### src/rtl/segments_scan_decoder_if.sv
// Bus bundle between a multiplexed 7-segment display and the scan decoder that snoops it.
// The master drives the display side; the slave (decoder) returns the recovered digits.
interface segments_scan_decoder_if #(
  parameter int DIGITS = 4
);
  logic [7:0]          segment_value_bus;
  logic [DIGITS-1:0]   digit_select_bus;
  logic [4*DIGITS-1:0] digit_value_bus;
  logic [DIGITS-1:0]   dp_bus;
  logic [DIGITS-1:0]   digit_valid_bus;
  logic                invalid_pattern;
  logic                frame_done;

  modport master (
    output segment_value_bus,
    output digit_select_bus,
    input  digit_value_bus,
    input  dp_bus,
    input  digit_valid_bus,
    input  invalid_pattern,
    input  frame_done
  );

  modport slave (
    input  segment_value_bus,
    input  digit_select_bus,
    output digit_value_bus,
    output dp_bus,
    output digit_valid_bus,
    output invalid_pattern,
    output frame_done
  );
endinterface

### src/rtl/segments_scan_decoder.sv
// Snoops a multiplexed 7-segment bus and recovers the BCD value of each digit once its
// pattern has been stable long enough; flags undecodable patterns and pulses per full frame.
module segments_scan_decoder #(
  parameter logic CONTROL_TYPE_V = 1'b0,
  parameter int   DIGITS         = 4,
  parameter int   STABLE_CYCLES  = 4
) (
  input  logic                    clk,
  input  logic                    rst,
  segments_scan_decoder_if.slave  dec_if
);
  localparam int SW = DIGITS + 8;
  localparam int CW = $clog2(STABLE_CYCLES + 1);
  localparam logic [CW-1:0] CNT_MAX = CW'(STABLE_CYCLES);

  typedef enum logic {TRACK, HELD} state_t;

  state_t              state;
  logic [SW-1:0]       sample_q;
  logic [SW-1:0]       prev_q;
  logic [CW-1:0]       cnt_q;
  logic [DIGITS-1:0]   mask_q;
  logic [4*DIGITS-1:0] value_q;
  logic [DIGITS-1:0]   dp_q;
  logic [DIGITS-1:0]   valid_q;
  logic                invalid_q;
  logic                frame_q;

  logic [DIGITS-1:0]   sel;
  logic [6:0]          seg_on;
  logic                dp_on;
  logic                sel_onehot;
  logic                changed;
  logic                mask_full;
  logic [CW-1:0]       cnt_next;
  logic                capture;
  logic [3:0]          decoded;

  // Capture fires on the edge where the stability counter reaches its limit while still tracking.
  always_comb begin
    sel        = sample_q[SW-1:8];
    seg_on     = sample_q[7:1];
    dp_on      = sample_q[0];
    sel_onehot = (sel != '0) && ((sel & (sel - DIGITS'(1))) == '0);
    changed    = (sample_q != prev_q);
    mask_full  = &mask_q;

    cnt_next = '0;
    if (!sel_onehot)
      cnt_next = '0;
    else if (changed)
      cnt_next = CW'(1);
    else if (cnt_q == CNT_MAX)
      cnt_next = cnt_q;
    else
      cnt_next = cnt_q + CW'(1);

    capture = (state == TRACK) && sel_onehot && (cnt_next == CNT_MAX);

    decoded = 4'hF;
    case (seg_on)
      7'b1111110: decoded = 4'd0;
      7'b0110000: decoded = 4'd1;
      7'b1101101: decoded = 4'd2;
      7'b1111001: decoded = 4'd3;
      7'b0110011: decoded = 4'd4;
      7'b1011011: decoded = 4'd5;
      7'b1011111: decoded = 4'd6;
      7'b1110000: decoded = 4'd7;
      7'b1111111: decoded = 4'd8;
      7'b1111011: decoded = 4'd9;
      default:    decoded = 4'hF;
    endcase
  end

  // A capture landing on the frame-clear edge re-sets its own mask bit.
  always_ff @(posedge clk) begin
    if (rst) begin
      state     <= TRACK;
      sample_q  <= '0;
      prev_q    <= '0;
      cnt_q     <= '0;
      mask_q    <= '0;
      value_q   <= '0;
      dp_q      <= '0;
      valid_q   <= '0;
      invalid_q <= 1'b0;
      frame_q   <= 1'b0;
    end else begin
      sample_q  <= {dec_if.digit_select_bus, dec_if.segment_value_bus ^ {8{CONTROL_TYPE_V}}};
      prev_q    <= sample_q;
      cnt_q     <= cnt_next;
      invalid_q <= capture && (decoded == 4'hF);
      frame_q   <= mask_full;
      mask_q    <= (mask_full ? '0 : mask_q) | (capture ? sel : '0);

      case (state)
        TRACK:   if (capture) state <= HELD;
        HELD:    if (changed) state <= TRACK;
        default: state <= TRACK;
      endcase

      for (int i = 0; i < DIGITS; i++) begin
        if (capture && sel[i]) begin
          value_q[4*i +: 4] <= decoded;
          dp_q[i]           <= dp_on;
          valid_q[i]        <= 1'b1;
        end
      end
    end
  end

  assign dec_if.digit_value_bus = value_q;
  assign dec_if.dp_bus          = dp_q;
  assign dec_if.digit_valid_bus = valid_q;
  assign dec_if.invalid_pattern = invalid_q;
  assign dec_if.frame_done      = frame_q;
endmodule
### src/flat_wrapper.sv
// flat-port wrapper written by rule: the top's interface ports become plain ports
module segments_scan_decoder_flat 
#(
  parameter logic CONTROL_TYPE_V = 1'b0,
  parameter int   DIGITS         = 4,
  parameter int   STABLE_CYCLES  = 4
)
  (clk, rst, dec_if_segment_value_bus, dec_if_digit_select_bus, dec_if_digit_value_bus, dec_if_dp_bus, dec_if_digit_valid_bus, dec_if_invalid_pattern, dec_if_frame_done);
  segments_scan_decoder_if #(.DIGITS(DIGITS)) dec_if_i ();
  input  logic clk;
  input  logic rst;
  input wire logic [$bits(dec_if_i.segment_value_bus)-1:0] dec_if_segment_value_bus;
  input wire logic [$bits(dec_if_i.digit_select_bus)-1:0] dec_if_digit_select_bus;
  output wire logic [$bits(dec_if_i.digit_value_bus)-1:0] dec_if_digit_value_bus;
  output wire logic [$bits(dec_if_i.dp_bus)-1:0] dec_if_dp_bus;
  output wire logic [$bits(dec_if_i.digit_valid_bus)-1:0] dec_if_digit_valid_bus;
  output wire logic [$bits(dec_if_i.invalid_pattern)-1:0] dec_if_invalid_pattern;
  output wire logic [$bits(dec_if_i.frame_done)-1:0] dec_if_frame_done;
  assign dec_if_i.segment_value_bus = dec_if_segment_value_bus;
  assign dec_if_i.digit_select_bus = dec_if_digit_select_bus;
  assign dec_if_digit_value_bus = dec_if_i.digit_value_bus;
  assign dec_if_dp_bus = dec_if_i.dp_bus;
  assign dec_if_digit_valid_bus = dec_if_i.digit_valid_bus;
  assign dec_if_invalid_pattern = dec_if_i.invalid_pattern;
  assign dec_if_frame_done = dec_if_i.frame_done;
  segments_scan_decoder #(.CONTROL_TYPE_V(CONTROL_TYPE_V), .DIGITS(DIGITS), .STABLE_CYCLES(STABLE_CYCLES)) u_core (.clk(clk), .rst(rst), .dec_if(dec_if_i));
endmodule
### config.mk
export PLATFORM = ihp-sg13g2
export DESIGN_NAME = segments_scan_decoder_flat
export DESIGN_NICKNAME = d
export VERILOG_FILES = /design/src/rtl/segments_scan_decoder_if.sv /design/src/rtl/segments_scan_decoder.sv /design/src/flat_wrapper.sv
export SDC_FILE = /design/constraint.sdc
export NUM_CORES = 1
export LEC_CHECK = 0
export BUFFER_PORTS_ARGS = -buffer_cell sg13g2_buf_2
export CAP_MARGIN = 40
export CORE_UTILIZATION = 55
export DETAILED_ROUTE_END_ITERATION = 6
export PLACE_DENSITY = 0.84
export SLEW_MARGIN = 20
export SYNTH_ARGS = -nofsm -noshare
export SYNTH_HDL_FRONTEND = slang
export SYNTH_SLANG_ARGS = --single-unit
### constraint.sdc
create_clock -name clk -period 2.93 [get_ports clk]
set_clock_uncertainty 0.1 [all_clocks]
set_input_delay 0.1465 -clock clk [delete_from_list [all_inputs] [get_ports clk]]
set_output_delay 0.1465 -clock clk [all_outputs]
set_load 0.03 [all_outputs]
==> results.rst, run 1 <==
.. list-table::
   :header-rows: 1

   * - Metric
     - Value
   * - Detailed-placement wirelength estimate
     - 5780 um
   * - Largest stage delay on the critical path
     - 0.31 ns
   * - Metal4 Wirelength
     - 89 um
   * - Tap cell count
     - 0
   * - Synthesis-to-finish area growth
     - 29.5%
   * - Number of design-rule violations left by the first detailed-router iteration
     - 110
   * - Setup-failing EPs final
     - 0
   * - Number of vias after detailed routing
     - 1875
   * - Worst-path fanout max
     - 6
   * - Maximum number of pins on one net before global-route repair
     - 17
   * - Number of clock sinks
     - 58
   * - Min-Delay Path Class
     - reg2reg
   * - Mapped Area
     - 0.00470 mm^2
   * - Total global-route track usage
     - 7.43%
   * - Routed len/inst
     - 21.3 um
   * - Accumulated negative setup slack
     - 0 ns
   * - Overflow left after global routing
     - 0
   * - Count of yosys warnings during synthesis
     - 1
   * - Number of hold-slack violations in the final timing report
     - 0
   * - Starting density of the core
     - 56.5%
   * - Violations in the final reports
     - max-fanout violations
   * - Number of levels in the clock H-tree
     - 4
   * - Syn Area/Cell
     - 20.0 um^2
   * - Ant diodes
     - 0
   * - Via count of the first global-routing pass
     - 1960
   * - Std-Cell Core Area
     - 0.00832 mm^2
   * - Setup repair after global routing missed its margin
     - no
   * - Cells traversed along the worst timing path
     - xnor2_1 -> or3_1 -> a221oi_1 -> nand3_1 -> buf_1 -> nor2b_1 -> nor3_2
   * - Final design area excluding fillers
     - 0.00608 mm^2
   * - Die Footprint
     - 0.0162 mm^2
   * - Number of max-cap violations
     - 0
   * - Clock latency of the later-clocked register in the worst-skew pair
     - 0.33 ns
   * - Kind of launch point of the worst setup path
     - flip-flop
   * - Setup Buffers After CTS
     - 0
   * - NumNets Final
     - 379
   * - First-pass GRT wire length
     - 12700 um
   * - Gate count of the mapped netlist
     - 235
   * - Final WL
     - 7870 um
   * - Pins over their fanout limit
     - 1
   * - P_leak
     - 0.179 uW
   * - Critical Path Slowest Stage Cell
     - sg13g2_a221oi_1
   * - Maximum buffer depth of the clock tree
     - 2
   * - Detailed-routing iteration count for the pre-antenna-repair pass
     - 4
   * - Count of unique library cells instantiated by Yosys
     - 24
   * - DP Cell Count
     - 333
   * - Endpoint class of the critical path
     - flip-flop
   * - IR drop worst, VDD
     - 0.00210 V
   * - CTS root buffer
     - sg13g2_buf_4
   * - Count of input and output buffers
     - 39
   * - Metal2 Routed Length
     - 4790 um
   * - Top Metal Used
     - Metal4
   * - Number of fillers in the final layout
     - 365
   * - Count of pins over their slew limit
     - 0
   * - Final non-filler cell total
     - 369
   * - Achievable frequency
     - 585 MHz
   * - PnR Total Power
     - 1810 uW
   * - Flop and latch count out of synthesis
     - 58
   * - Worst slew slack as a fraction of its limit
     - 87.7%
   * - CTS clock-pin slew for the worst setup and hold paths
     - 0.03 ns
   * - Post-route antenna net violation count
     - 0
   * - Number of antenna violations at the first check in global routing
     - 0
   * - Sequential share of the synthesized area
     - 60.5%
   * - Highest-count cells in the layout ignoring fill and taps
     - sg13g2_dfrbpq_1, sg13g2_tiehi, sg13g2_nor2b_1
   * - Total power density per cell area
     - 297 mW/mm^2
   * - Share of layout cells above drive strength 1
     - 17.6%
   * - Worst Max-Slew Pin Slew
     - 0.308 ns
   * - Period utilisation layout
     - 58.3%
   * - Quantity of hold-fixing buffers added after cts
     - 13
   * - Number of remaining DRC errors
     - 0
   * - Routability-driven placement congestion ratio
     - 0.501
   * - Die extent in y
     - 127 um
   * - Placed Instance Area
     - 0.00545 mm^2
   * - Number of vias per cell after detailed routing
     - 5.08
   * - Signal arrival time at the worst endpoint
     - 1.81 ns
   * - CTS buffer count
     - 17
   * - Required time of the critical path
     - 3.03 ns
   * - Number of cells upsized or downsized after cts
     - 0
   * - Smallest hold slack
     - 0.194 ns
   * - Critical setup path kind
     - reg2reg
   * - Die W
     - 127 um
   * - Clock tree from TritonCTS
     - built
   * - Row Count
     - 24
   * - I/O Pins
     - 40
   * - Outcome
     - finished with violations
   * - Final period demand of the worst path
     - 1.71 ns
   * - Routed length on Metal3
     - 2990 um
synthesized netlist by cell type (all sizes together):
cell type / n / area share (%)
a21oi: 11 / 2.1
a221oi: 3 / 0.93
and2: 1 / 0.19
buf: 12 / 2.6
dfrbpq: 58 / 61
inv: 6 / 0.70
mux2: 12 / 4.6
nand2: 8 / 1.2
nand2b: 6 / 1.2
nand3: 7 / 1.4
nand3b: 1 / 0.27
nand4: 6 / 1.4
nor2: 16 / 2.5
nor2b: 47 / 9.1
nor3: 13 / 3.9
o21ai: 5 / 0.97
or2: 3 / 0.58
or3: 2 / 0.54
or4: 2 / 0.62
tiehi: 1 / 0.15
xnor2: 15 / 4.6
per-stage QoR:
step                util, %  worst slack (ns)
floorplan                 -              1.60
global placement       65.5              1.31
detailed placement     65.5              1.24
CTS                    73.1              1.21
global route           73.1              1.05
finish                 73.1              1.22
power breakdown:
| part | internal [uW] | switching (uW) |
|---|---|---|
| Clock | 416 | 223 |
| Sequential | 1090 | 9.90 |
| Combinational | 34.3 | 34.7 |
routing by layer:
layer	vias to the layer above	global-route usage, %
Metal4	0	0
Metal5	-	0
Metal3	26	10.5
Metal1	1032	-
Metal2	817	20.5
worst paths after layout:
kind / from / end / slack, ns / cells past startpoint
setup / recovery: u_core.sample_q[8]$_SDFF_PP0_ / u_core.dec_if.digit_value_bus[11]$_SDFFE_PP0P_ / 1.22 / 7
hold / removal: u_core.dec_if.digit_valid_bus[0]$_SDFFE_PP0P_ / u_core.dec_if.digit_valid_bus[0]$_SDFFE_PP0P_ / 0.19 / 2
setup reg to reg: u_core.sample_q[8]$_SDFF_PP0_ / u_core.dec_if.digit_value_bus[11]$_SDFFE_PP0P_ / 1.22 / 7
hold reg to reg: u_core.dec_if.digit_valid_bus[0]$_SDFFE_PP0P_ / u_core.dec_if.digit_valid_bus[0]$_SDFFE_PP0P_ / 0.19 / 2
cell families after synthesis:
family,share of synthesized area (%)
other cells,0.155
mux,4.64
compound gates,4.02
simple gates,22.8
xor+xnor,4.64
buf+inv,3.25
flops,60.5
registers in the layout, indices dropped and copies added (netlist names):
signal and cells:
u_core.dec_if.digit_value_bus 16, u_core.prev_q 12, u_core.sample_q 12, u_core.dec_if.digit_valid_bus 4
u_core.dec_if.dp_bus 4, u_core.mask_q 4, u_core.cnt_q 3, u_core.dec_if.frame_done 1
u_core.dec_if.invalid_pattern 1, u_core.state 1
worst max-delay path: cells and delay by family, from the launching register on:
kind,cells,cell delay (ns)
flops,1,0.22
compound gates,1,0.31
buf+inv,1,0.18
xor+xnor,1,0.11
simple gates,4,0.65
area by class of cell:
| cell class | instances | area, um^2 | share of cell area, % |
|---|---|---|---|
| flip-flops and latches | 58 | 2840 | 46.7 |
| multi-input cells | 158 | 1690 | 27.9 |
| repair buffers | 66 | 668 | 11.0 |
| tie cells | 58 | 421 | 6.92 |
| clock buffers | 17 | 392 | 6.44 |
| clock inverters | 6 | 32.7 | 0.537 |
| inverters | 6 | 32.7 | 0.537 |
Note: power is estimated with default switching activity, not from simulation.
==> inputs of run 2 (changes only) <==
==> constraint.sdc (replaced) <==
create_clock -name clk -period 1.6 [get_ports clk]
set_clock_uncertainty 0.1 [all_clocks]
set_input_delay 0.08 -clock clk [delete_from_list [all_inputs] [get_ports clk]]
set_output_delay 0.08 -clock clk [all_outputs]
set_load 0.03 [all_outputs]
==> run 2 against run 1 <==
  * Worst setup slack lost 1.1 ns
  * The flow still finishes with violations (max-fanout violations)
  * Largest power group unchanged
  * Via count rose by 0.96%
  * Critical path depth up 1
  * Critical endpoint is now u_core.mask_q[3]$_SDFF_PP0_
  * Critical path type unchanged
==> results.rst, run 2 (synthesized netlist as in run 1, its figures left out) <==
.. list-table::
   :header-rows: 1

   * - Metric
     - Value
   * - Die Footprint
     - 0.0162 mm^2
   * - Std-Cell Core Area
     - 0.00832 mm^2
   * - PnR Total Power
     - 3300 uW
   * - Number of vias after detailed routing
     - 1893
   * - Routed len/inst
     - 20.1 um
   * - Achievable frequency
     - 659 MHz
   * - Count of pins over their slew limit
     - 0
   * - Setup-failing EPs final
     - 0
   * - Ant diodes
     - 0
   * - CTS buffer count
     - 17
   * - Die extent in y
     - 127 um
   * - Count of input and output buffers
     - 39
   * - Worst slew slack as a fraction of its limit
     - 90.6%
   * - CTS root buffer
     - sg13g2_buf_4
   * - Number of fillers in the final layout
     - 360
   * - Clock latency of the later-clocked register in the worst-skew pair
     - 0.32 ns
   * - Final period demand of the worst path
     - 1.52 ns
   * - Overflow left after global routing
     - 0
   * - Maximum number of pins on one net before global-route repair
     - 17
   * - Row Count
     - 24
   * - Worst-path fanout max
     - 8
   * - Worst Max-Slew Pin Slew
     - 0.235 ns
   * - Number of hold-slack violations in the final timing report
     - 0
   * - Critical setup path kind
     - reg2reg
   * - CTS clock-pin slew for the worst setup and hold paths
     - 0.03 ns
   * - Number of design-rule violations left by the first detailed-router iteration
     - 97
   * - Accumulated negative setup slack
     - 0 ns
   * - Detailed-routing iteration count for the pre-antenna-repair pass
     - 5
   * - Number of clock sinks
     - 58
   * - IR drop worst, VDD
     - 0.00546 V
   * - Post-route antenna net violation count
     - 0
   * - Routability-driven placement congestion ratio
     - 0.480
   * - First-pass GRT wire length
     - 12200 um
   * - Starting density of the core
     - 56.5%
   * - Routed length on Metal3
     - 3140 um
   * - Violations in the final reports
     - max-fanout violations
   * - Metal2 Routed Length
     - 4210 um
   * - Kind of launch point of the worst setup path
     - flip-flop
   * - Largest stage delay on the critical path
     - 0.23 ns
   * - Endpoint class of the critical path
     - flip-flop
   * - Dominant cell type by count on the critical path
     - sg13g2_buf_2
   * - Min-Delay Path Class
     - in2reg
   * - Number of max-cap violations
     - 0
   * - Cells traversed along the worst timing path
     - xnor2_1 -> or3_1 -> a221oi_1 -> buf_2 -> nand3_1 -> buf_2 -> buf_1 -> a21oi_1
   * - Number of vias per cell after detailed routing
     - 5.03
   * - Tap cell count
     - 0
   * - Number of remaining DRC errors
     - 0
   * - Total power density per cell area
     - 537 mW/mm^2
   * - Period utilisation layout
     - 94.8%
   * - Total area of multi-input combinational cells
     - 0.00169 mm^2
   * - Number of antenna violations at the first check in global routing
     - 0
   * - Metal4 Wirelength
     - 206 um
   * - Required time of the critical path
     - 1.69 ns
   * - Pins over their fanout limit
     - 1
   * - Die W
     - 127 um
   * - Clock tree from TritonCTS
     - built
   * - Number of levels in the clock H-tree
     - 4
   * - Via count of the first global-routing pass
     - 1955
   * - Smallest hold slack
     - 0.180 ns
   * - Share of layout cells above drive strength 1
     - 18.6%
   * - P_leak
     - 0.174 uW
   * - Total global-route track usage
     - 7.10%
   * - Synthesis-to-finish area growth
     - 31.0%
   * - Signal arrival time at the worst endpoint
     - 1.60 ns
   * - I/O Pins
     - 40
   * - Flip-flop count of the largest register, all copies and words added
     - 16
   * - NumNets Final
     - 386
   * - Critical Path Slowest Stage Cell
     - sg13g2_dfrbpq_1
   * - Maximum buffer depth of the clock tree
     - 2
   * - Register area
     - 0.00284 mm^2
   * - Final WL
     - 7580 um
   * - Detailed-placement wirelength estimate
     - 5600 um
   * - Outcome
     - finished with violations
   * - Highest-count cells in the layout ignoring fill and taps
     - sg13g2_dfrbpq_1, sg13g2_tiehi, sg13g2_nor2b_1
## run 2: cell types whose count changed in the layout (fill, tap and decap cells not counted), sizes merged
cell	change
buf	+7
## run 2: metrics by stage
step,utilization [%],setup slack [ns],std cells,instance area [um^2]
final,74.0,0.0829,376,6150
after global placement,66.1,0.118,339,5490
after global routing,74.0,-0.0145,376,6150
after floorplan,-,0.269,292,5110
after detailed placement,66.1,0.0311,339,5490
after CTS,73.7,0.0217,375,6130
## run 2: critical path: cells and delay by family (launching register included)
family	cells	cell delay, ns
compound gates	2	0.27
xor+xnor	1	0.13
buf+inv	3	0.39
flops	1	0.23
simple gates	2	0.26
## run 2: power breakdown
| part | switching, uW | internal, uW |
|---|---|---|
| Clock | 404 | 762 |
| Combinational | 63.5 | 63.6 |
| Sequential | 16.8 | 1990 |
## run 2: per-layer routing
metal / up-vias / part of all wire (%) / global-route usage, %
Metal5: - / 0.32 / 0
Metal4: 4 / 2.7 / 0
Metal3: 27 / 41 / 10.3
Metal2: 807 / 56 / 19.1
Metal1: 1055 / - / -
## run 2: final timing paths
path	to	depth (start not counted)	startpoint	slack, ns
max	u_core.mask_q[3]$_SDFF_PP0_	8	u_core.sample_q[11]$_SDFF_PP0_	0.08
min	u_core.sample_q[5]$_SDFF_PP0_	3	dec_if_segment_value_bus[5]	0.18
max reg2reg	u_core.mask_q[3]$_SDFF_PP0_	8	u_core.sample_q[11]$_SDFF_PP0_	0.08
min reg2reg	u_core.dec_if.digit_valid_bus[1]$_SDFFE_PP0P_	2	u_core.dec_if.digit_valid_bus[1]$_SDFFE_PP0P_	0.19
## run 2: layout make-up
class | count | share of cell area [%]
Sequential cell | 58 | 46.2
Multi-Input combinational cell | 158 | 27.5
Clock inverter | 6 | 0.531
Timing Repair Buffer | 73 | 12.0
Tie cell | 58 | 6.84
Inverter | 6 | 0.531
Clock buffer | 17 | 6.37
## run 2: repair_timing
item / 4_1_cts / 5_1_grt
setup buffers: 0 / 1
setup endpoints to repair: 0 / 27
hold buffers: 13 / 0
gates resized for setup: 0 / 3
endpoints found under the hold margin: 16 / 0
==> inputs of run 3 (changes only) <==
--- a/config.mk
+++ b/config.mk
@@ -6,7 +6,8 @@
 export NUM_CORES = 1
 export LEC_CHECK = 0
 export BUFFER_PORTS_ARGS = -buffer_cell sg13g2_buf_2
-export CAP_MARGIN = 40
+export CAP_MARGIN = 15
+export CORE_MARGIN = 20
 export CORE_UTILIZATION = 55
 export DETAILED_ROUTE_END_ITERATION = 6
 export PLACE_DENSITY = 0.84
==> run 3 against run 2 <==
  * The flow still finishes with violations (max-fanout violations)
  * First-iteration DRC count shrank 46%
  * Hold slack lost 0.0055 ns
  * Worst setup slack lost 0.012 ns
  * Non-clock buffer count grew 2
  * Sequential share of layout area is essentially flat
  * Largest cell class unchanged
  * Via count shrank 0.37%
  * Global-route usage shrank 0.36 points
  * Total power grew 0.47%
==> results.rst, run 3 (synthesized netlist as in run 1, its figures left out) <==
.. list-table::
   :header-rows: 1

   * - Metric
     - Value
   * - Highest-count cells in the layout ignoring fill and taps
     - sg13g2_dfrbpq_1, sg13g2_tiehi, sg13g2_nor2b_1
   * - Kind of launch point of the worst setup path
     - flip-flop
   * - Required time of the critical path
     - 1.70 ns
   * - Endpoint class of the critical path
     - flip-flop
   * - Maximum number of pins on one net before global-route repair
     - 17
   * - Worst setup path startpoint
     - u_core.sample_q[10]$_SDFF_PP0_
   * - Hold depth
     - 3
   * - Die W
     - 132 um
   * - End point of the most critical hold path
     - u_core.sample_q[5]$_SDFF_PP0_
   * - IR drop worst, VDD
     - 0.00379 V
   * - Startpoint of the lowest-slack register-to-register path
     - u_core.sample_q[10]$_SDFF_PP0_
   * - DP Worst Slack
     - 0.0513 ns
   * - Number of antenna violations at the first check in global routing
     - 0
   * - Die extent in y
     - 132 um
   * - Count of pins over their slew limit
     - 0
   * - Number of vias after detailed routing
     - 1886
   * - First-pass GRT wire length
     - 12800 um
   * - I/O Pins
     - 40
   * - Number of max-cap violations
     - 0
   * - CTS clock-pin slew for the worst setup and hold paths
     - 0.03 ns
   * - CTS buffer count
     - 17
   * - Count of input and output buffers
     - 39
   * - Ant diodes
     - 0
   * - Final non-filler cell total
     - 378
   * - Final design area excluding fillers
     - 0.00616 mm^2
   * - Reg2reg path depth
     - 8
   * - Std-Cell Core Area
     - 0.00801 mm^2
   * - Number of levels in the clock H-tree
     - 4
   * - Total global-route track usage
     - 6.74%
   * - Routability-driven placement congestion ratio
     - 0.490
   * - Synthesis-to-finish area growth
     - 31.1%
   * - P_leak
     - 0.157 uW
   * - Worst hold start
     - dec_if_segment_value_bus[5]
   * - Clock tree from TritonCTS
     - built
   * - Via count of the first global-routing pass
     - 2030
   * - Signal arrival time at the worst endpoint
     - 1.63 ns
   * - Tap cell count
     - 0
   * - Detailed-placement wirelength estimate
     - 5670 um
   * - Detailed-routing iteration count for the pre-antenna-repair pass
     - 4
   * - Final period demand of the worst path
     - 1.53 ns
   * - Share of layout cells above drive strength 1
     - 18.8%
   * - DP Cell Count
     - 340
   * - Placed Instance Area
     - 0.00550 mm^2
   * - Starting density of the core
     - 58.6%
   * - Worst slew slack as a fraction of its limit
     - 89.9%
   * - Routed len/inst
     - 21.3 um
   * - Clock latency of the later-clocked register in the worst-skew pair
     - 0.33 ns
   * - Row Count
     - 23
   * - Accumulated negative setup slack
     - 0 ns
   * - Maximum buffer depth of the clock tree
     - 2
   * - Period utilisation layout
     - 95.6%
   * - Number of vias per cell after detailed routing
     - 4.99
   * - CTS root buffer
     - sg13g2_buf_4
   * - Flip-flop count of the largest register, all copies and words added
     - 16
   * - Total power density per cell area
     - 539 mW/mm^2
   * - Number of design-rule violations left by the first detailed-router iteration
     - 52
   * - Outcome
     - finished with violations
   * - Worst-path fanout max
     - 8
   * - Final WL
     - 8030 um
   * - Pins over their fanout limit
     - 1
   * - Achievable frequency
     - 654 MHz
   * - Worst R2R Setup Slack
     - 0.07 ns
   * - Number of remaining DRC errors
     - 0
   * - Overflow left after global routing
     - 0
   * - Setup-failing EPs final
     - 0
   * - Post-route antenna net violation count
     - 0
   * - Worst Max-Slew Pin Slew
     - 0.252 ns
   * - Die Footprint
     - 0.0175 mm^2
   * - Violations in the final reports
     - max-fanout violations
   * - Reg2reg end
     - u_core.dec_if.digit_valid_bus[1]$_SDFFE_PP0P_
   * - NumNets Final
     - 388
   * - Min setup slack post-route
     - 0.0712 ns
   * - Number of clock sinks
     - 58
   * - Number of hold-slack violations in the final timing report
     - 0
   * - Critical setup path kind
     - reg2reg
   * - Min-Delay Path Class
     - in2reg
## run 3: changes by cell type in the layout (fill, tap and decap cells not counted)
cell / change
sg13g2_buf_1: +1
sg13g2_buf_2: +3
sg13g2_buf_4: -2
## run 3: power breakdown
part / total [uW] / switching, uW / internal (uW)
combinational: 131 / 66.3 / 64.3
sequential: 2010 / 14.4 / 1990
clock: 1180 / 418 / 762
total: 3320 / 499 / 2820
## run 3: stage by stage
stage / util (%) / power, uW / hold WS [ns]
2_1_floorplan: - / 2100 / 0.0701
4_1_cts: 76.6 / 3330 / 0.163
6_report: 76.9 / 3320 / 0.174
5_1_grt: 76.9 / 3410 / 0.151
3_3_place_gp: 68.7 / 2130 / 0.134
3_5_place_dp: 68.7 / 2130 / 0.133
## run 3: final cells by class
class | instances | area (um^2)
sequential | 58 | 2840
fill | 334 | 1850
multi-input combinational | 158 | 1690
timing repair buffer | 75 | 744
tie | 58 | 421
clock buffer | 17 | 392
clock inverter | 6 | 32.7
inverter | 6 | 32.7
## run 3: what timing repair did
item / CTS / global route
setup buffers: 0 / 2
endpoints found under the hold margin: 19 / 0
hold buffers: 13 / 0
endpoints found under the setup margin: 0 / 16
resized for setup: 0 / 2
## run 3: worst max-delay path, stage by stage (launching register included)
cell             delay [ns]
sg13g2_dfrbpq_1        0.24
sg13g2_nor2b_1         0.14
sg13g2_o21ai_1         0.13
sg13g2_a221oi_1        0.22
sg13g2_buf_2           0.14
sg13g2_nand3_1         0.08
sg13g2_buf_2           0.15
sg13g2_buf_1           0.10
sg13g2_a21oi_1         0.09
## run 3: how the worst max path moves through the flow
stage                                                          endpoint  slack (ns)  depth (start not counted)
after floorplan           u_core.dec_if.digit_value_bus[0]$_SDFFE_PP0P_        0.27                          7
after global placement    u_core.dec_if.digit_value_bus[0]$_SDFFE_PP0P_        0.13                          7
after detailed placement  u_core.dec_if.digit_value_bus[0]$_SDFFE_PP0P_        0.05                          7
after CTS                 u_core.dec_if.digit_value_bus[3]$_SDFFE_PP0P_       0.008                          7
after global routing      u_core.dec_if.digit_value_bus[8]$_SDFFE_PP0P_       -0.04                          8
final                     u_core.dec_if.digit_valid_bus[1]$_SDFFE_PP0P_        0.07                          8
## run 3: layer usage
| layer | wire, um | up-vias | share of wire (%) | global-route usage (%) |
|---|---|---|---|---|
| Metal1 | - | 1056 | - | - |
| Metal2 | 4720 | 790 | 59 | 18.3 |
| Metal3 | 3120 | 40 | 39 | 9.78 |
| Metal4 | 187 | 0 | 2.3 | 0 |
| Metal5 | 0 | - | 0 | 0 |
